## src/rtl/microcode_sequencer_if.sv

```systemverilog
// Host, datapath and microcode-SRAM signals of the microcode sequencer.
// slave is the sequencer's view; master is the surrounding environment.
interface microcode_sequencer_if #(
    parameter int DATA_WIDTH = 46,
    parameter int ADDR_WIDTH = 10,
    parameter int CTRL_WIDTH = DATA_WIDTH - 4 - ADDR_WIDTH
);
    logic                  start;
    logic [ADDR_WIDTH-1:0] start_addr;
    logic                  stall;
    logic                  cond;
    logic                  uop_valid;
    logic [CTRL_WIDTH-1:0] ctrl_out;
    logic [ADDR_WIDTH-1:0] pc;
    logic                  running;
    logic                  error;
    logic                  load_valid;
    logic                  load_ready;
    logic [ADDR_WIDTH-1:0] load_addr;
    logic [DATA_WIDTH-1:0] load_data;
    logic [ADDR_WIDTH-1:0] sram_rd_addr;
    logic [DATA_WIDTH-1:0] sram_rd_data;
    logic                  sram_wr_enable;
    logic [ADDR_WIDTH-1:0] sram_wr_addr;
    logic [DATA_WIDTH-1:0] sram_wr_data;

    modport slave (
        input  start, start_addr, stall, cond, load_valid, load_addr, load_data, sram_rd_data,
        output uop_valid, ctrl_out, pc, running, error, load_ready,
               sram_rd_addr, sram_wr_enable, sram_wr_addr, sram_wr_data
    );

    modport master (
        output start, start_addr, stall, cond, load_valid, load_addr, load_data, sram_rd_data,
        input  uop_valid, ctrl_out, pc, running, error, load_ready,
               sram_rd_addr, sram_wr_enable, sram_wr_addr, sram_wr_data
    );
endinterface

```

## src/rtl/microcode_sequencer.sv

```systemverilog
// Microcode sequencer: fetches one micro-op per cycle from an external
// 1-cycle-latency SRAM, with jump/call/return through a small return stack.
// The SRAM write port is handed to the host whenever the sequencer is halted.
module microcode_sequencer #(
    parameter int DATA_WIDTH  = 46,
    parameter int SIZE        = 1024,
    parameter int ADDR_WIDTH  = $clog2(SIZE),
    parameter int STACK_DEPTH = 4,
    parameter int CTRL_WIDTH  = DATA_WIDTH - 4 - ADDR_WIDTH
) (
    input  logic                 clk,
    input  logic                 reset,
    microcode_sequencer_if.slave bus
);
    localparam int SPW = $clog2(STACK_DEPTH) + 1;
    localparam logic [SPW-1:0]        SP_FULL   = SPW'(STACK_DEPTH);
    localparam logic [ADDR_WIDTH-1:0] LAST_ADDR = ADDR_WIDTH'(SIZE - 1);

    typedef enum logic {HALTED, RUN} state_e;
    typedef enum logic [1:0] {OP_SEQ, OP_JMP, OP_CALL, OP_RET} op_e;

    typedef struct packed {
        op_e                   op;
        logic                  cond_en;
        logic                  halt;
        logic [CTRL_WIDTH-1:0] ctrl;
        logic [ADDR_WIDTH-1:0] target;
    } uword_t;

    state_e                state, nxt_state;
    logic [ADDR_WIDTH-1:0] pc_q, nxt_pc, pc_inc, rd_addr;
    logic [SPW-1:0]        sp, nxt_sp, sp_dec;
    logic                  err_q, nxt_err, push, taken;
    logic [ADDR_WIDTH-1:0] stack [STACK_DEPTH];
    uword_t                uw;

    // The SRAM output register holds the current micro-op while running.
    assign uw     = uword_t'(bus.sram_rd_data);
    assign pc_inc = (pc_q == LAST_ADDR) ? '0 : pc_q + 1'b1;
    assign sp_dec = sp - 1'b1;
    assign taken  = (uw.op != OP_SEQ) && (!uw.cond_en || bus.cond);

    // Next-state, next-pc and stack control; the fetch address is next_pc so
    // branches cost no bubble.
    always_comb begin
        nxt_state = state;
        nxt_pc    = pc_q;
        nxt_sp    = sp;
        nxt_err   = err_q;
        push      = 1'b0;
        rd_addr   = pc_q;
        unique case (state)
            HALTED: begin
                rd_addr = bus.start_addr;
                if (bus.start) begin
                    nxt_state = RUN;
                    nxt_pc    = bus.start_addr;
                    nxt_sp    = '0;
                    nxt_err   = 1'b0;
                end
            end
            RUN: begin
                if (!bus.stall) begin
                    if (uw.halt) begin
                        nxt_state = HALTED;
                    end else if (!taken) begin
                        nxt_pc = pc_inc;
                    end else begin
                        unique case (uw.op)
                            OP_JMP: nxt_pc = uw.target;
                            OP_CALL: begin
                                if (sp == SP_FULL) begin
                                    nxt_err   = 1'b1;
                                    nxt_state = HALTED;
                                end else begin
                                    push   = 1'b1;
                                    nxt_sp = sp + 1'b1;
                                    nxt_pc = uw.target;
                                end
                            end
                            OP_RET: begin
                                if (sp == '0) begin
                                    nxt_err   = 1'b1;
                                    nxt_state = HALTED;
                                end else begin
                                    nxt_sp = sp_dec;
                                    nxt_pc = stack[sp_dec[SPW-2:0]];
                                end
                            end
                            default: nxt_pc = pc_inc;
                        endcase
                    end
                    rd_addr = nxt_pc;
                end
            end
            default: nxt_state = HALTED;
        endcase
    end

    // Sequencer state register; reset drops uop_valid immediately.
    always_ff @(posedge clk or posedge reset) begin
        if (reset) begin
            state <= HALTED;
            pc_q  <= '0;
            sp    <= '0;
            err_q <= 1'b0;
        end else begin
            state <= nxt_state;
            pc_q  <= nxt_pc;
            sp    <= nxt_sp;
            err_q <= nxt_err;
        end
    end

    // Return-stack storage; contents are only meaningful below sp.
    always_ff @(posedge clk) begin
        if (push) stack[sp[SPW-2:0]] <= pc_inc;
    end

    assign bus.uop_valid      = (state == RUN);
    assign bus.running        = (state == RUN);
    assign bus.ctrl_out       = uw.ctrl;
    assign bus.pc             = pc_q;
    assign bus.error          = err_q;
    assign bus.load_ready     = (state != RUN);
    assign bus.sram_rd_addr   = rd_addr;
    assign bus.sram_wr_enable = bus.load_valid && (state != RUN);
    assign bus.sram_wr_addr   = bus.load_addr;
    assign bus.sram_wr_data   = bus.load_data;
endmodule
```

## src/flat_wrapper.sv

```systemverilog
// flat-port wrapper written by rule: the top's interface ports become plain ports
module microcode_sequencer_flat 
#(
    parameter int DATA_WIDTH  = 46,
    parameter int SIZE        = 1024,
    parameter int ADDR_WIDTH  = $clog2(SIZE),
    parameter int STACK_DEPTH = 4,
    parameter int CTRL_WIDTH  = DATA_WIDTH - 4 - ADDR_WIDTH
)
  (clk, reset, bus_start, bus_start_addr, bus_stall, bus_cond, bus_load_valid, bus_load_addr, bus_load_data, bus_sram_rd_data, bus_uop_valid, bus_ctrl_out, bus_pc, bus_running, bus_error, bus_load_ready, bus_sram_rd_addr, bus_sram_wr_enable, bus_sram_wr_addr, bus_sram_wr_data);
  microcode_sequencer_if #(.DATA_WIDTH(DATA_WIDTH), .ADDR_WIDTH(ADDR_WIDTH), .CTRL_WIDTH(CTRL_WIDTH)) bus_i ();
  input  logic clk;
  input  logic reset;
  input wire logic [$bits(bus_i.start)-1:0] bus_start;
  input wire logic [$bits(bus_i.start_addr)-1:0] bus_start_addr;
  input wire logic [$bits(bus_i.stall)-1:0] bus_stall;
  input wire logic [$bits(bus_i.cond)-1:0] bus_cond;
  input wire logic [$bits(bus_i.load_valid)-1:0] bus_load_valid;
  input wire logic [$bits(bus_i.load_addr)-1:0] bus_load_addr;
  input wire logic [$bits(bus_i.load_data)-1:0] bus_load_data;
  input wire logic [$bits(bus_i.sram_rd_data)-1:0] bus_sram_rd_data;
  output wire logic [$bits(bus_i.uop_valid)-1:0] bus_uop_valid;
  output wire logic [$bits(bus_i.ctrl_out)-1:0] bus_ctrl_out;
  output wire logic [$bits(bus_i.pc)-1:0] bus_pc;
  output wire logic [$bits(bus_i.running)-1:0] bus_running;
  output wire logic [$bits(bus_i.error)-1:0] bus_error;
  output wire logic [$bits(bus_i.load_ready)-1:0] bus_load_ready;
  output wire logic [$bits(bus_i.sram_rd_addr)-1:0] bus_sram_rd_addr;
  output wire logic [$bits(bus_i.sram_wr_enable)-1:0] bus_sram_wr_enable;
  output wire logic [$bits(bus_i.sram_wr_addr)-1:0] bus_sram_wr_addr;
  output wire logic [$bits(bus_i.sram_wr_data)-1:0] bus_sram_wr_data;
  assign bus_i.start = bus_start;
  assign bus_i.start_addr = bus_start_addr;
  assign bus_i.stall = bus_stall;
  assign bus_i.cond = bus_cond;
  assign bus_i.load_valid = bus_load_valid;
  assign bus_i.load_addr = bus_load_addr;
  assign bus_i.load_data = bus_load_data;
  assign bus_i.sram_rd_data = bus_sram_rd_data;
  assign bus_uop_valid = bus_i.uop_valid;
  assign bus_ctrl_out = bus_i.ctrl_out;
  assign bus_pc = bus_i.pc;
  assign bus_running = bus_i.running;
  assign bus_error = bus_i.error;
  assign bus_load_ready = bus_i.load_ready;
  assign bus_sram_rd_addr = bus_i.sram_rd_addr;
  assign bus_sram_wr_enable = bus_i.sram_wr_enable;
  assign bus_sram_wr_addr = bus_i.sram_wr_addr;
  assign bus_sram_wr_data = bus_i.sram_wr_data;
  microcode_sequencer #(.DATA_WIDTH(DATA_WIDTH), .SIZE(SIZE), .ADDR_WIDTH(ADDR_WIDTH), .STACK_DEPTH(STACK_DEPTH), .CTRL_WIDTH(CTRL_WIDTH)) u_core (.clk(clk), .reset(reset), .bus(bus_i));
endmodule
```

## config.mk

```make
export PLATFORM = asap7
export DESIGN_NAME = microcode_sequencer_flat
export DESIGN_NICKNAME = d
export VERILOG_FILES = /design/src/rtl/microcode_sequencer_if.sv /design/src/rtl/microcode_sequencer.sv /design/src/flat_wrapper.sv
export SDC_FILE = /design/constraint.sdc
export NUM_CORES = 1
export LEC_CHECK = 0
export ABC_CLOCK_PERIOD_IN_PS = 983
export BUFFER_PORTS_ARGS = -buffer_cell BUFx2_ASAP7_75t_R
export CORE_ASPECT_RATIO = 0.8
export CORE_UTILIZATION = 50
export CORNER = BC
export CTS_CLUSTER_SIZE = 20
export DETAILED_ROUTE_END_ITERATION = 16
export PLACE_DENSITY = 0.83
export SYNTH_ARGS = -nofsm -noshare
export SYNTH_HDL_FRONTEND = slang
export SYNTH_SLANG_ARGS = --single-unit
```

## constraint.sdc

```tcl
# times in ps, capacitances in fF
create_clock -name clk -period 983 [get_ports clk]
set_input_delay 294.9 -clock clk [delete_from_list [all_inputs] [get_ports clk]]
set_output_delay 294.9 -clock clk [all_outputs]
set_load 1 [all_outputs]
```

---- Yosys cells after proc, flatten, opt, wreduce, memory -nomap -nowiden ----
Memories as Yosys holds them, arrays and structs flattened.
Index checks and enable logic that the tools add are counted.
operators by class
  add/subtract/negate cells ............... 3
  multipliers ............................. 0
  shift-type cells ........................ 0
  div/mod/pow operators ................... 0
  eq/ne operators ......................... 14
  multiplexer cells ....................... 41
  bitwise operators ....................... 1
  reduce and logical (&&, ||, !) cells .... 8
  magnitude comparators ................... 0
operators with widths
  kind                                                  count
  two-way mux 10 bit                                    7
  case mux 10 bit (2 select lines)                      2
  case mux 10 bit (3 select lines)                      1
  two-way mux 1 bit                                     19
  two-way mux 3 bit                                     6
  inequality test 3 bit (second input constant)         5
  AND reduction 7 bit                                   2
  case mux 3 bit (2 select lines)                       2
  adder 10 x 1 -> 10 bit (second input constant)        1
  equality test 10 bit (second input constant)          1
  inequality test 2 bit (second input constant)         4
  case mux 1 bit (2 select lines)                       4
  equality test 2 bit (second input constant)           2
  adder 3 x 1 -> 3 bit (second input constant)          1
  equality test 3 bit (second input constant)           1
  zero test 3 bit                                       1
  subtractor 3 x 1 -> 3 bit (second input constant)     1
  equality test 2 x 1 -> 1 bit (second input constant)  1
  logical AND 1 bit                                     2
  nonzero test 2 bit                                    1
  zero test 1 bit                                       1
  logical OR 1 bit                                      1
  NOT 1 bit                                             1
word-level totals
  bits in read-only memories .............. 0
  memories kept ........................... 1
  memory bits (writable) .................. 40
  word-level logic and storage cells ...... 72
  input port bits ......................... 118
  register bits ........................... 15
  bits in latches ......................... 0
memory list
  name          depth  bits a word  read ports  clocked after memory_dff  write ports  RTL line                   source
  u_core.stack  4      10           1           0                         1            microcode_sequencer.sv:34  logic [ADDR_WIDTH-1:0] stack [STACK_DEPTH];

---- Logic depth before layout (Yosys ltp) ----
Gate-level depths: netlist (run 1).
  depth after elaboration ................. 9
  gate-level depth with buffers ........... 9
  depth with buffers taken out ............ 6

---- Worst setup path after synthesis (run 1) ----
Ideal clock, no wire load.
  path type ............................... input -> output
  from .................................... in bus_sram_rd_data[45]
  to ...................................... out bus_sram_rd_addr[6]
  cell stages on the path ................. 7
  setup slack ............................. 233.7 ps
  buffers on the path ..................... 1
  required time ........................... 688.1 ps
  arrival time ............................ 454.4 ps
  path through ............................ BUFx2 > XOR2x2 > OA31x2 > AO32x1 > OR3x1 > OA211x2 > AO221x1
between the ends
  word-level cells in the longest chain between the ends .. 6
RTL lines
  item                                                                   RTL line                                              source
  start: declaration                                                     flat_wrapper.sv:21                                    input wire logic [$bits(bus_i.sram_rd_data)-1:0] bus_sram_rd_data;
  equality test 2 bit (tied with other cells)                            microcode_sequencer.sv:69                             unique case (uw.op)
  case mux 10 bit (3 select lines) or logical AND 1 bit (tied branches)  microcode_sequencer.sv:69, microcode_sequencer.sv:41
  two-way mux 10 bit (*)                                                 microcode_sequencer.sv:66                             end else if (!taken) begin
  two-way mux 10 bit (*)                                                 microcode_sequencer.sv:64                             if (uw.halt) begin
  two-way mux 10 bit (*)                                                 microcode_sequencer.sv:63                             if (!bus.stall) begin
  case mux 10 bit (2 select lines) (*)                                   microcode_sequencer.sv:52                             unique case (state)
  end: declaration                                                       flat_wrapper.sv:28                                    output wire logic [$bits(bus_i.sram_rd_addr)-1:0] bus_sram_rd_addr;
Mark *: on every way between the ends. The rest lies on a longest branch, timed or not.

---- Final worst setup path (run 1) ----
Ends and elaborated chain as after synthesis.

==> Flow_metrics.wiki, run 1 <==
{| class="wikitable"
! Metric !! Value
|-
| Outcome || finished, final reports clean
|-
| Main area contributors after synthesis || DFFHQNx1_ASAP7_75t_R, BUFx2_ASAP7_75t_R, OA21x2_ASAP7_75t_R, DFFASRHQNx1_ASAP7_75t_R, NAND2x1_ASAP7_75t_R
|-
| Number of iterations in the first detailed-routing pass || 4
|-
| Via count of the first global-routing pass || around 3600
|-
| Fraction of layout cells with a size suffix above 1 || 0.4067
|-
| Data arrival time of the worst path || between 400 and 500 ps
|-
| Vias per inst || 7.923
|-
| Antenna-violating nets left || 0
|-
| Sum of internal, switching and leakage power || 402.1 uW
|-
| Fmax || about 1.3 GHz
|-
| Maximum vdd ir drop || approximately 1.6 mV
|-
| RSZ-0062 raised after global routing || no
|-
| Bufs on Longest Clock Path || 2
|-
| Startpoint type of the worst setup path || input pin
|-
| Global-route wire length before repair || approximately 1700 um
|-
| Synthesized netlist cell count || slightly below 500
|-
| Length in cells of the worst reg-to-reg path || 4
|-
| CP Capture Point || bus_sram_rd_addr[6]
|-
| Number of warnings issued by yosys || 1
|-
| Insertion delay of the later-clocked pin in the worst-skew pair || around 47 ps
|-
| GR Overflow Total || 0
|-
| Netlist cell types || 31
|-
| Skew final || around 5.1 ps
|-
| Cell area power density || around 7300 nW/um2
|-
| Max-cap violations || 0
|-
| Slowest CP cell || OA211x2_ASAP7_75t_R
|-
| Number of hold buffers added after CTS || 0
|-
| Horizontal die dimension || ~14 um
|-
| TritonCTS clock tree || done
|-
| Crit path required time || a little under 700 ps
|-
| Initial cell density of the core || 0.5180
|-
| Critical-path cell list || BUFx2 > XOR2x2 > OA31x2 > AO32x1 > OR3x1 > OA211x2 > AO221x1 > BUFx2
|-
| Number of sinks on the clock net || 55
|-
| Detailed-route wire length || about 1100 um
|-
| Post-Syn Area || around 56 um2
|-
| Clock slew seen by the registers of the worst setup and hold paths || roughly 23 ps
|-
| Largest stage delay on the critical path || between 20 and 30 ps
|-
| Final Hold Viols || 0
|-
| CTS Buf Count || 5
|-
| Number of register bits inferred by synthesis || 55
|-
| Setup TNS Final || 0 ps
|-
| DP Worst Slack || approximately 210 ps
|-
| Via total after detailed routing || 4104
|-
| Critical path type || input pin to output port
|-
| Critical path origin || bus_sram_rd_data[45]
|-
| Register-to-register setup slack || ~640 ps
|-
| P_leak || about 33 nW
|-
| Worst-path maximum fanout || 9
|-
| Headroom to the max-slew limit || 0.5480
|-
| Dpl cell area || around 54 um2
|-
| Number of remaining DRC errors || 0
|-
| Smallest hold slack || 39.01 ps
|-
| Worst hold path type || flip-flop to flip-flop
|-
| Die Outline Area || between 150 and 200 um2
|-
| Drt initial violations || ~110
|-
| HPWL Detailed || between 800 and 900 um
|-
| Height of the die || roughly 11 um
|-
| Capturing point of the worst reg2reg path || u_core.stack[2][2]$_DFFE_PP_
|-
| Crit path setup slack, layout || a little over 200 ps
|-
| Share of flip-flops with an asynchronous set or reset after synthesis || 0.2727
|-
| Layout overhead on the synthesized area || -2.307%
|-
| Post-CTS setup-driven buffer insertion count || 0
|-
| Final Cycle Share || 0.7885
|-
| Worst hold start || u_core.bus.error$_DFFE_PP0P_
|-
| Wire length per cell || 2.135 um
|-
| Most used DFF post-synth || DFFHQNx1_ASAP7_75t_R
|-
| Post-synthesis cell type with the largest combined area || DFFHQNx1_ASAP7_75t_R
|-
| Area inside the core boundary || approximately 110 um2
|-
| RePlAce Congestion || between 0.5 and 0.6
|-
| Overall routing resource usage || 0.08284
|-
| Summed area of non-filler cells in the final layout || approximately 55 um2
|-
| Antenna cells || 0
|-
| Maximum number of pins on one net before global-route repair || 38
|-
| Count of pins over their slew limit || 0
|-
| H-tree depth reported by CTS || 2
|-
| I/O pin count || approximately 230
|-
| PostCTS Resize Cnt || 0
|-
| Cell repeated most along the worst path || BUFx2_ASAP7_75t_R
|-
| Setup-failing EPs final || 0
|-
| Sequential area share after synthesis || 0.3085
|-
| Portion of synthesized cell area occupied by the leading cell type || 0.2074
|-
| Actual transition at the worst max-transition pin || about 140 ps
|-
| Count of input and output buffers || between 50 and 60
|-
| Floorplan row count || 34
|-
| Shortest clock period the worst path allows after layout || 775.1 ps
|-
| Endpoint kind of the worst setup timing path || output port
|-
| Reg-to-reg critical path startpoint || u_core.bus.running$_DFF_PP0_
|-
| Root Driver || BUFx4_ASAP7_75t_R
|-
| Mean post-synth cell area || roughly 0.11 um2
|-
| Post-layout net count || 567
|}
## cell type report
class	instances	area (um2)
tap	68	1.983
clock buffer	6	0.6269
tie	15	0.6561
clock inverter	2	0.1895
inverter	39	1.706
timing repair buffer	55	4.024
sequential	55	17.35
multi-input combinational	278	28.40
fill	545	53.63
## Yosys cell counts (8+ instances only)
cell                     instances
OR2x2_ASAP7_75t_R               10
BUFx2_ASAP7_75t_R              111
INVx1_ASAP7_75t_R               39
AO21x1_ASAP7_75t_R              35
AO221x1_ASAP7_75t_R              9
OAI21x1_ASAP7_75t_R             11
DFFHQNx1_ASAP7_75t_R            40
OR3x1_ASAP7_75t_R               16
XNOR2x2_ASAP7_75t_R              8
DFFASRHQNx1_ASAP7_75t_R         15
AND2x2_ASAP7_75t_R              12
OA211x2_ASAP7_75t_R             24
OA21x2_ASAP7_75t_R              60
NAND2x1_ASAP7_75t_R             60
## state kept, by name, summed over array words and instances, names as in the netlist
register / flops
u_core.bus.error: 1
u_core.bus.pc: 10
u_core.bus.running: 1
u_core.sp: 3
u_core.stack: 40
## where the power goes
group	internal [mW]	total, mW	leakage [nW]	switching (mW)
sequential	0.130	0.162	6.92	0.0320
combinational	0.108	0.195	25.6	0.0873
clock	0.0164	0.0456	0.614	0.0292
total	0.254	0.402	33.1	0.149
## through the flow
stage | util | instances
floorplan | - | 505
global placement | 0.4985 | 510
detailed placement | 0.4985 | 510
CTS | 0.5060 | 518
global route | 0.5060 | 518
finish | 0.5060 | 518
## metal layers
| metal | track usage | wire [um] | vias to the layer above |
|---|---|---|---|
| M1 | - | - | 1460 |
| M2 | 0.2093 | 414 | 2096 |
| M3 | 0.1429 | 467 | 348 |
| M4 | 0.02663 | 156 | 162 |
| M5 | 0.02376 | 57 | 38 |
| M6 | 0.009878 | 10 | 0 |
| M7 | 0 | 0 | - |
## critical path: cells and delay by family
kind	cells	cell delay, ps
XOR/XNOR	1	24
AND/OR/NAND/NOR	1	20
buffers and inverters	2	34
AO/OA/AOI/OAI	4	105
## layout by cell type, fill, tap and decap left out
master,count
INVx6_ASAP7_75t_R,1
NOR2x1_ASAP7_75t_R,6
TIEHIx1_ASAP7_75t_R,15
NAND2x1_ASAP7_75t_R,60
BUFx4_ASAP7_75t_R,5
OR2x2_ASAP7_75t_R,10
OA21x2_ASAP7_75t_R,60
OA211x2_ASAP7_75t_R,24
XOR2x2_ASAP7_75t_R,2
OAI22x1_ASAP7_75t_R,1
BUFx3_ASAP7_75t_R,1
AND2x2_ASAP7_75t_R,12
BUFx4f_ASAP7_75t_R,1
OA31x2_ASAP7_75t_R,2
INVx3_ASAP7_75t_R,1
AND4x1_ASAP7_75t_R,1
AOI21x1_ASAP7_75t_R,1
INVx1_ASAP7_75t_R,39
AO21x1_ASAP7_75t_R,35
DFFHQNx1_ASAP7_75t_R,40
AO221x1_ASAP7_75t_R,9
OR5x1_ASAP7_75t_R,2
OAI21x1_ASAP7_75t_R,11
AO32x1_ASAP7_75t_R,5
BUFx2_ASAP7_75t_R,54
AND3x1_ASAP7_75t_R,6
OR4x1_ASAP7_75t_R,3
XNOR2x2_ASAP7_75t_R,8
OR3x1_ASAP7_75t_R,16
AO222x2_ASAP7_75t_R,1
AO221x2_ASAP7_75t_R,1
DFFASRHQNx1_ASAP7_75t_R,15
XNOR2x1_ASAP7_75t_R,1
NAND3x1_ASAP7_75t_R,1
## kinds of logic after synthesis
group,after synthesis,synth area share
simple gates,117,0.1854
xor+xnor,11,0.03163
buf+inv,157,0.1856
flops,55,0.3085
compound gates,150,0.2880
other cells,1,0.0007778
## worst min path at each step
stage                                        end  slack, ps  depth (start not counted)
floorplan           u_core.bus.error$_DFFE_PP0P_         37                          1
detailed placement  u_core.bus.error$_DFFE_PP0P_         39                          1
finish              u_core.bus.error$_DFFE_PP0P_         39                          1
CTS                 u_core.bus.error$_DFFE_PP0P_         39                          1
global placement    u_core.bus.error$_DFFE_PP0P_         38                          1
global route        u_core.bus.error$_DFFE_PP0P_         40                          1
(Power assumes the default switching activity.)
==> run 2, diff against run 1 <==
--- a/config.mk
+++ b/config.mk
@@ -5,14 +5,15 @@
 export SDC_FILE = /design/constraint.sdc
 export NUM_CORES = 1
 export LEC_CHECK = 0
-export ABC_CLOCK_PERIOD_IN_PS = 983
+export ABC_AREA = 1
+export ABC_CLOCK_PERIOD_IN_PS = 670
 export BUFFER_PORTS_ARGS = -buffer_cell BUFx2_ASAP7_75t_R
 export CORE_ASPECT_RATIO = 0.8
-export CORE_UTILIZATION = 50
+export CORE_UTILIZATION = 44
 export CORNER = BC
 export CTS_CLUSTER_SIZE = 20
 export DETAILED_ROUTE_END_ITERATION = 16
-export PLACE_DENSITY = 0.83
+export PLACE_DENSITY = 0.77
 export SYNTH_ARGS = -nofsm -noshare
 export SYNTH_HDL_FRONTEND = slang
 export SYNTH_SLANG_ARGS = --single-unit
==> constraint.sdc (replaced) <==
# times in ps, capacitances in fF
create_clock -name clk -period 670 [get_ports clk]
set_input_delay 201 -clock clk [delete_from_list [all_inputs] [get_ports clk]]
set_output_delay 201 -clock clk [all_outputs]
set_load 1 [all_outputs]
==> run 2 against run 1 <==
  * Count of clock-buffer cells in the layout decreased by 1
  * Design area increased by 5.7%
  * Synthesized cell count increased by 6.5%
  * Via count decreased by 0.63%
  * Register-to-register slack got worse by 300 ps
  * Critical path depth increased by 2
  * Sequential power increased by 49%
  * First-iteration DRC count decreased by 56%
  * Critical endpoint is now bus_sram_rd_addr[1]
  * Highest routed layer unchanged
==> Flow_metrics.wiki, run 2 <==
{| class="wikitable"
! Metric !! Value
|-
| Outcome || finished, final reports clean
|-
| RePlAce Congestion || 0.5769
|-
| Data arrival time of the worst path || 386 ps
|-
| Fmax || between 1.5 and 2 GHz
|-
| Sum of internal, switching and leakage power || a little over 600 uW
|-
| Cell area power density || between 10000 and 15000 nW/um2
|-
| H-tree depth reported by CTS || 2
|-
| Synthesized netlist cell count || 523
|-
| P_leak || approximately 32 nW
|-
| Floorplan row count || 37
|-
| Most heavily used metal layer in global routing || M2
|-
| Headroom to the max-slew limit || 0.5506
|-
| Final Cycle Share || 0.8761
|-
| Dpl cell area || about 57 um2
|-
| Startpoint type of the worst setup path || input pin
|-
| Actual transition at the worst max-transition pin || 143.8 ps
|-
| Post-CTS setup-driven buffer insertion count || 0
|-
| Share of flip-flops with an asynchronous set or reset after synthesis || 0.2727
|-
| M3 demand-to-capacity share in global routing || 0.1354
|-
| Register share of total power || 0.397
|-
| Drt initial violations || between 40 and 50
|-
| Netlist cell types || 30
|-
| Detailed-route wire length || about 1100 um
|-
| FF+latch area || approximately 17 um2
|-
| Top-count cell post-synth || BUFx2_ASAP7_75t_R
|-
| Number of register bits inferred by synthesis || 55
|-
| Largest stage delay on the critical path || 34 ps
|-
| Length in cells of the worst reg-to-reg path || 6
|-
| Skew final || between 4 and 5 ps
|-
| I/O pin count || 231
|-
| Worst hold path type || flip-flop to flip-flop
|-
| Area inside the core boundary || about 130 um2
|-
| Flip-flop count of the largest register, all copies and words added || 40
|-
| Horizontal die dimension || between 10 and 15 um
|-
| Setup-failing EPs final || 0
|-
| Post-Syn Area || between 50 and 60 um2
|-
| Count of input and output buffers || 54
|-
| Maximum vdd ir drop || roughly 2.2 mV
|-
| Cell internal power dissipation || ~360 uW
|-
| Post-route M2 wirelength || 479 um
|-
| Shortest clock period the worst path allows after layout || 587.0 ps
|-
| Crit path required time || roughly 470 ps
|-
| Insertion delay of the later-clocked pin in the worst-skew pair || between 40 and 50 ps
|-
| Number of iterations in the first detailed-routing pass || 2
|-
| Worst-path maximum fanout || 11
|-
| Reg-to-reg critical path startpoint || u_core.bus.running$_DFF_PP0_
|-
| Die Outline Area || roughly 180 um2
|-
| TritonCTS clock tree || done
|-
| Max-cap violations || 0
|-
| Sequential area share after synthesis || 0.2962
|-
| Clock slew seen by the registers of the worst setup and hold paths || about 23 ps
|-
| CTS Buf Count || 5
|-
| Most used DFF post-synth || DFFHQNx1_ASAP7_75t_R
|-
| Via count of the first global-routing pass || 3747
|-
| Number of remaining DRC errors || 0
|-
| Number of hold buffers added after CTS || 0
|-
| PostCTS Resize Cnt || 0
|-
| Number of sinks on the clock net || 55
|-
| Final Instance Count excl. Fillers || 569
|-
| End-of-flow core utilization || 0.4523
|-
| Number of warnings issued by yosys || 1
|-
| Most used standard cells in the synthesized netlist || BUFx2_ASAP7_75t_R, INVx1_ASAP7_75t_R, NOR2x1_ASAP7_75t_R
|-
| Worst hold start || u_core.stack[3][9]$_DFFE_PP_
|-
| M4 Use GR || 0.01886
|-
| Maximum number of pins on one net before global-route repair || 27
|-
| Number of placed instances with taps included || 561
|-
| Critical path origin || bus_sram_rd_data[45]
|-
| Post-layout net count || just over 600
|-
| Switching part of the total || 0.4161
|-
| Area used by multi-input combinational logic || between 20 and 30 um2
|-
| Top Family by Delay on Critical Path || simple AND/OR/NAND/NOR gates
|-
| Height of the die || around 12 um
|-
| Main area contributors after synthesis || DFFHQNx1_ASAP7_75t_R, BUFx2_ASAP7_75t_R, DFFASRHQNx1_ASAP7_75t_R, NOR2x1_ASAP7_75t_R, AO21x2_ASAP7_75t_R
|-
| Critical-path cell list || BUFx2 > AND2x2 > AND3x1 > NOR2x1 > NAND2x1 > NAND2x1 > NAND3x1 > AOI21x1 > INVx1 > BUFx2
|-
| Smallest hold slack || between 40 and 50 ps
|-
| Count of pins over their slew limit || 0
|-
| Slowest CP cell || NOR2x1_ASAP7_75t_R
|-
| Share of power burned in the clock network || 0.116
|-
| Layout overhead on the synthesized area || -0.8467%
|-
| WL M4 || roughly 100 um
|-
| Overall routing resource usage || 0.07586
|-
| Combined buffer and inverter count along the critical path || 3
|-
| Antenna-violating nets left || 0
|-
| Highest-count cells in the layout ignoring fill and taps || INVx1_ASAP7_75t_R, NOR2x1_ASAP7_75t_R, BUFx2_ASAP7_75t_R
|-
| Crit path setup slack, layout || 83.00 ps
|-
| RSZ-0062 raised after global routing || no
|-
| Root Driver || BUFx4_ASAP7_75t_R
|-
| Summed area of non-filler cells in the final layout || slightly below 60 um2
|-
| Leading cell type in the layout, fill and taps excluded || INVx1_ASAP7_75t_R
|-
| Vias per inst || roughly 7.2
|-
| Reported net switching power || around 250 uW
|-
| GR Overflow Total || 0
|-
| HPWL Detailed || around 870 um
|-
| M2 Track Usage GR || 0.1874
|-
| Routed length on M3 || between 400 and 500 um
|-
| Hold EP || u_core.stack[3][9]$_DFFE_PP_
|-
| Setup TNS Final || 0 ps
|-
| Endpoint kind of the worst setup timing path || output port
|-
| Initial cell density of the core || 0.4562
|-
| DP Worst Slack || 86.24 ps
|-
| Fraction of layout cells with a size suffix above 1 || 0.3051
|-
| Antenna cells || 0
|-
| Cells on Worst Hold Path || 2
|-
| Portion of total power attributed to combinational logic || 0.487
|-
| Bufs on Longest Clock Path || 2
|-
| Wire length per cell || 2.011 um
|-
| Mean post-synth cell area || roughly 0.11 um2
|-
| Post-synthesis cell type with the largest combined area || DFFHQNx1_ASAP7_75t_R
|-
| Filler cell count in the final layout || roughly 630
|-
| Global-route wire length before repair || approximately 1800 um
|-
| Final Hold Viols || 0
|-
| Via total after detailed routing || a little over 4000
|-
| Capturing point of the worst reg2reg path || u_core.stack[1][8]$_DFFE_PP_
|-
| Register-to-register setup slack || roughly 350 ps
|-
| Critical path type || input pin to output port
|-
| Portion of synthesized cell area occupied by the leading cell type || 0.1992
|}
==> run 2: cell types whose count changed after synthesis, sizes merged, moves of 14 or more <==
cell   before  now
NAND2      60   22
AOI21       1   31
OA21       60   16
OA211      24    0
AND3        6   20
OR3        16    1
AO22        0   19
INV        39   88
NOR2        6   60
BUF       118  104
==> run 2: worst reg2reg max path, delay by kind of cell (launching register included) <==
family,cells,stage delay (ps)
and+or+nand+nor,4,131
DFF,1,96
buffers and inverters,1,74
AOI/OAI and AO/OA,1,20
==> run 2: area by class of cell <==
type                    instances  area share
clock inverters                 3    0.009541
clock buffers                   5    0.008787
repair buffers                 54     0.06779
inverters                      88     0.06854
tie cells                      15     0.01130
multi-input cells             275      0.4981
flip-flops and latches         55      0.2988
well taps                      74     0.03716
==> run 2: routing by layer <==
metal / part of all wire / vias up
M7: 0 / -
M6: 0.0096 / 0
M5: 0.047 / 52
M4: 0.087 / 141
M3: 0.44 / 257
M2: 0.42 / 2132
M1: - / 1496
==> run 2: kinds of logic after synthesis <==
family                 Yosys count  synth area share
AND/OR/NAND/NOR                128            0.2081
buffers and inverters          192            0.2091
AO/OA/AOI/OAI                  140            0.2666
other                            1         0.0007468
flip-flops                      55            0.2962
XOR/XNOR                         7           0.01917
==> run 2: worst max path at each step <==
stage / slack (ps) / cells after the start / end
floorplan: 140 / 9 / bus_sram_rd_addr[9]
global placement: 87 / 10 / bus_sram_rd_addr[1]
detailed placement: 86 / 10 / bus_sram_rd_addr[1]
CTS: 86 / 10 / bus_sram_rd_addr[1]
global route: 76 / 10 / bus_sram_rd_addr[1]
finish: 83 / 10 / bus_sram_rd_addr[1]
==> run 2: power by group through the flow <==
stage               combinational (mW)  clock [mW]  sequential (mW)
detailed placement               0.294           0            0.246
finish                           0.296      0.0707            0.241
CTS                              0.295      0.0707            0.241
global route                     0.308      0.0740            0.244
floorplan                        0.273           0            0.238
global placement                 0.291           0            0.246
==> run 3, diff against run 2 <==
==> constraint.sdc (replaced) <==
# times in ps, capacitances in fF
create_clock -name clk -period 670 [get_ports clk]
set_input_delay 33.5 -clock clk [delete_from_list [all_inputs] [get_ports clk]]
set_output_delay 33.5 -clock clk [all_outputs]
set_load 1 [all_outputs]
==> run 3 against run 2 <==
  * First-iteration DRC count is 130% higher
  * Critical path depth fell by 3
  * Core utilization about the same
  * Count of clock-buffer cells in the layout rose by 1
  * Non-clock buffer count unchanged
  * Worst hold slack got worse by 38 ps
  * Wire length down 1.1%
  * Die area did not move
  * Final cell count decreased by 0.18%
  * Sequential power is essentially flat
  * Fmax up 67%
  * Critical endpoint is now bus_sram_rd_addr[9]
  * Largest cell class unchanged
==> Flow_metrics.wiki, run 3 (synthesis gave the netlist of run 2 again) <==
{| class="wikitable"
! Metric !! Value
|-
| Capturing point of the worst reg2reg path || u_core.stack[0][8]$_DFFE_PP_
|-
| Slowest CP cell || DFFASRHQNx1_ASAP7_75t_R
|-
| Reg-to-reg critical path startpoint || u_core.bus.running$_DFF_PP0_
|-
| Via total after detailed routing || around 4000
|-
| Post-layout net count || roughly 610
|-
| Maximum vdd ir drop || 2.980 mV
|-
| Worst hold path type || input pin to asynchronous set/reset pin
|-
| Area used by multi-input combinational logic || about 29 um2
|-
| Initial cell density of the core || 0.4562
|-
| Data arrival time of the worst path || 319 ps
|-
| Final Cycle Share || 0.5256
|-
| Setup TNS Final || 0 ps
|-
| Post-CTS setup-driven buffer insertion count || 0
|-
| Via count of the first global-routing pass || about 3700
|-
| Largest stage delay on the critical path || ~93 ps
|-
| DP Worst Slack || between 300 and 400 ps
|-
| P_leak || 32.40 nW
|-
| Setup-failing EPs final || 0
|-
| Critical-path cell list || INVx1 > AND2x2 > INVx1 > AOI21x1 > AOI21x1 > INVx1 > BUFx2
|-
| Filler cell count in the final layout || around 640
|-
| Startpoint type of the worst setup path || flip-flop
|-
| Die Outline Area || 183.5 um2
|-
| Outcome || finished, final reports clean
|-
| Root Driver || BUFx4_ASAP7_75t_R
|-
| Number of remaining DRC errors || 0
|-
| Layout overhead on the synthesized area || -0.9213%
|-
| RSZ-0062 raised after global routing || no
|-
| Smallest hold slack || 7.764 ps
|-
| Fraction of layout cells with a size suffix above 1 || 0.3036
|-
| Headroom to the max-slew limit || 0.5676
|-
| Wire length per cell || around 2.0 um
|-
| Max-cap violations || 0
|-
| Endpoint kind of the worst setup timing path || output port
|-
| Skew final || 3.612 ps
|-
| Number of sinks on the clock net || 55
|-
| Vias per inst || 7.058
|-
| Global-route wire length before repair || about 1800 um
|-
| Clock slew seen by the registers of the worst setup and hold paths || about 24 ps
|-
| I/O pin count || between 200 and 250
|-
| Antenna cells || 0
|-
| CTS Buf Count || 5
|-
| FF+latch area || 17.35 um2
|-
| Maximum number of pins on one net before global-route repair || 27
|-
| Cell repeated most along the worst path || INVx1_ASAP7_75t_R
|-
| Floorplan row count || 37
|-
| TritonCTS clock tree || done
|-
| Leading cell type in the layout, fill and taps excluded || INVx1_ASAP7_75t_R
|-
| GR Overflow Total || 0
|-
| Shortest clock period the worst path allows after layout || around 350 ps
|-
| Bufs on Longest Clock Path || 2
|-
| Area inside the core boundary || between 100 and 150 um2
|-
| Height of the die || between 10 and 15 um
|-
| Horizontal die dimension || roughly 15 um
|-
| Insertion delay of the later-clocked pin in the worst-skew pair || ~46 ps
|-
| Worst-path maximum fanout || 26
|-
| Cell area power density || around 11000 nW/um2
|-
| Antenna-violating nets left || 0
|-
| RePlAce Congestion || between 0.5 and 0.6
|-
| Crit path required time || between 600 and 700 ps
|-
| Count of pins over their slew limit || 0
|-
| Length in cells of the worst reg-to-reg path || 6
|-
| Critical path type || flip-flop to output port
|-
| Fmax || between 2 and 3 GHz
|-
| Flip-flop count of the largest register, all copies and words added || 40
|-
| Drt initial violations || between 100 and 150
|-
| Number of hold buffers added after CTS || 0
|-
| Actual transition at the worst max-transition pin || roughly 140 ps
|-
| Detailed-route wire length || ~1100 um
|-
| PostCTS Resize Cnt || 0
|-
| Final Hold Viols || 0
|-
| Crit path setup slack, layout || between 300 and 400 ps
|-
| Overall routing resource usage || 0.07440
|-
| Number of iterations in the first detailed-routing pass || 4
|-
| Highest-count cells in the layout ignoring fill and taps || INVx1_ASAP7_75t_R, NOR2x1_ASAP7_75t_R, BUFx2_ASAP7_75t_R
|-
| HPWL Detailed || between 800 and 900 um
|-
| H-tree depth reported by CTS || 2
|-
| Register-to-register setup slack || ~360 ps
|-
| Count of input and output buffers || 54
|}
-- run 3: changes by cell type in the layout (fill, tap and decap cells not counted) --
cell	previous run	this run
BUFx24_ASAP7_75t_R	0	1
CKINVDCx6p67_ASAP7_75t_R	1	0
INVx3_ASAP7_75t_R	1	2
INVx5_ASAP7_75t_R	2	0
-- run 3: metal layers --
metal  vias up  wire length, um  global-route usage
M7           -                0                   0
M3         272              480              0.1312
M6           0               11             0.01009
M5          52               54             0.02290
M1        1495                -                   -
M2        2049              469              0.1855
M4         141              114             0.01950
-- run 3: how the worst max path moves through the flow --
stage                                 startpoint                      endpoint  slack (ps)
CTS                 u_core.bus.running$_DFF_PP0_           bus_sram_rd_addr[7]         319
floorplan               u_core.sp[0]$_DFFE_PP0P_           bus_sram_rd_addr[2]         445
global route        u_core.bus.running$_DFF_PP0_           bus_sram_rd_addr[7]         302
global placement    u_core.bus.running$_DFF_PP0_  u_core.stack[3][8]$_DFFE_PP_         370
finish              u_core.bus.running$_DFF_PP0_           bus_sram_rd_addr[9]         318
detailed placement  u_core.bus.running$_DFF_PP0_  u_core.stack[3][8]$_DFFE_PP_         364
-- run 3: report_power, final --
part | internal, mW | switching, mW | total (mW) | leakage, nW
logic | 0.127 | 0.170 | 0.297 | 23.4
registers | 0.205 | 0.0362 | 0.241 | 8.16
clock network | 0.0388 | 0.0414 | 0.0802 | 0.886
total | 0.371 | 0.247 | 0.618 | 32.4
-- run 3: cell type report --
cell class / count / area share
inverters: 88 / 0.06859
clock buffers: 6 / 0.01633
tie cells: 15 / 0.01131
well taps: 74 / 0.03719
repair buffers: 54 / 0.06784
flip-flops and latches: 55 / 0.2990
multi-input cells: 275 / 0.4985
clock inverters: 1 / 0.001256
-- run 3: worst max-delay path: cells and delay by family, from the launching register on --
| family | cells | cell delay [ps] |
|---|---|---|
| buffers and inverters | 4 | 114 |
| AOI/OAI and AO/OA | 2 | 29 |
| and+or+nand+nor | 1 | 32 |
| DFF | 1 | 93 |
-- run 3: per-stage QoR --
stage | cells | cell area, um2 | power, mW | utilization
2_1_floorplan | 537 | 59.18 | 0.5116 | -
5_1_grt | 568 | 58.03 | 0.6380 | 0.4520
3_3_place_gp | 561 | 57.01 | 0.5392 | 0.4440
4_1_cts | 568 | 58.03 | 0.6187 | 0.4520
3_5_place_dp | 561 | 57.01 | 0.5420 | 0.4440
6_report | 568 | 58.03 | 0.6183 | 0.4520
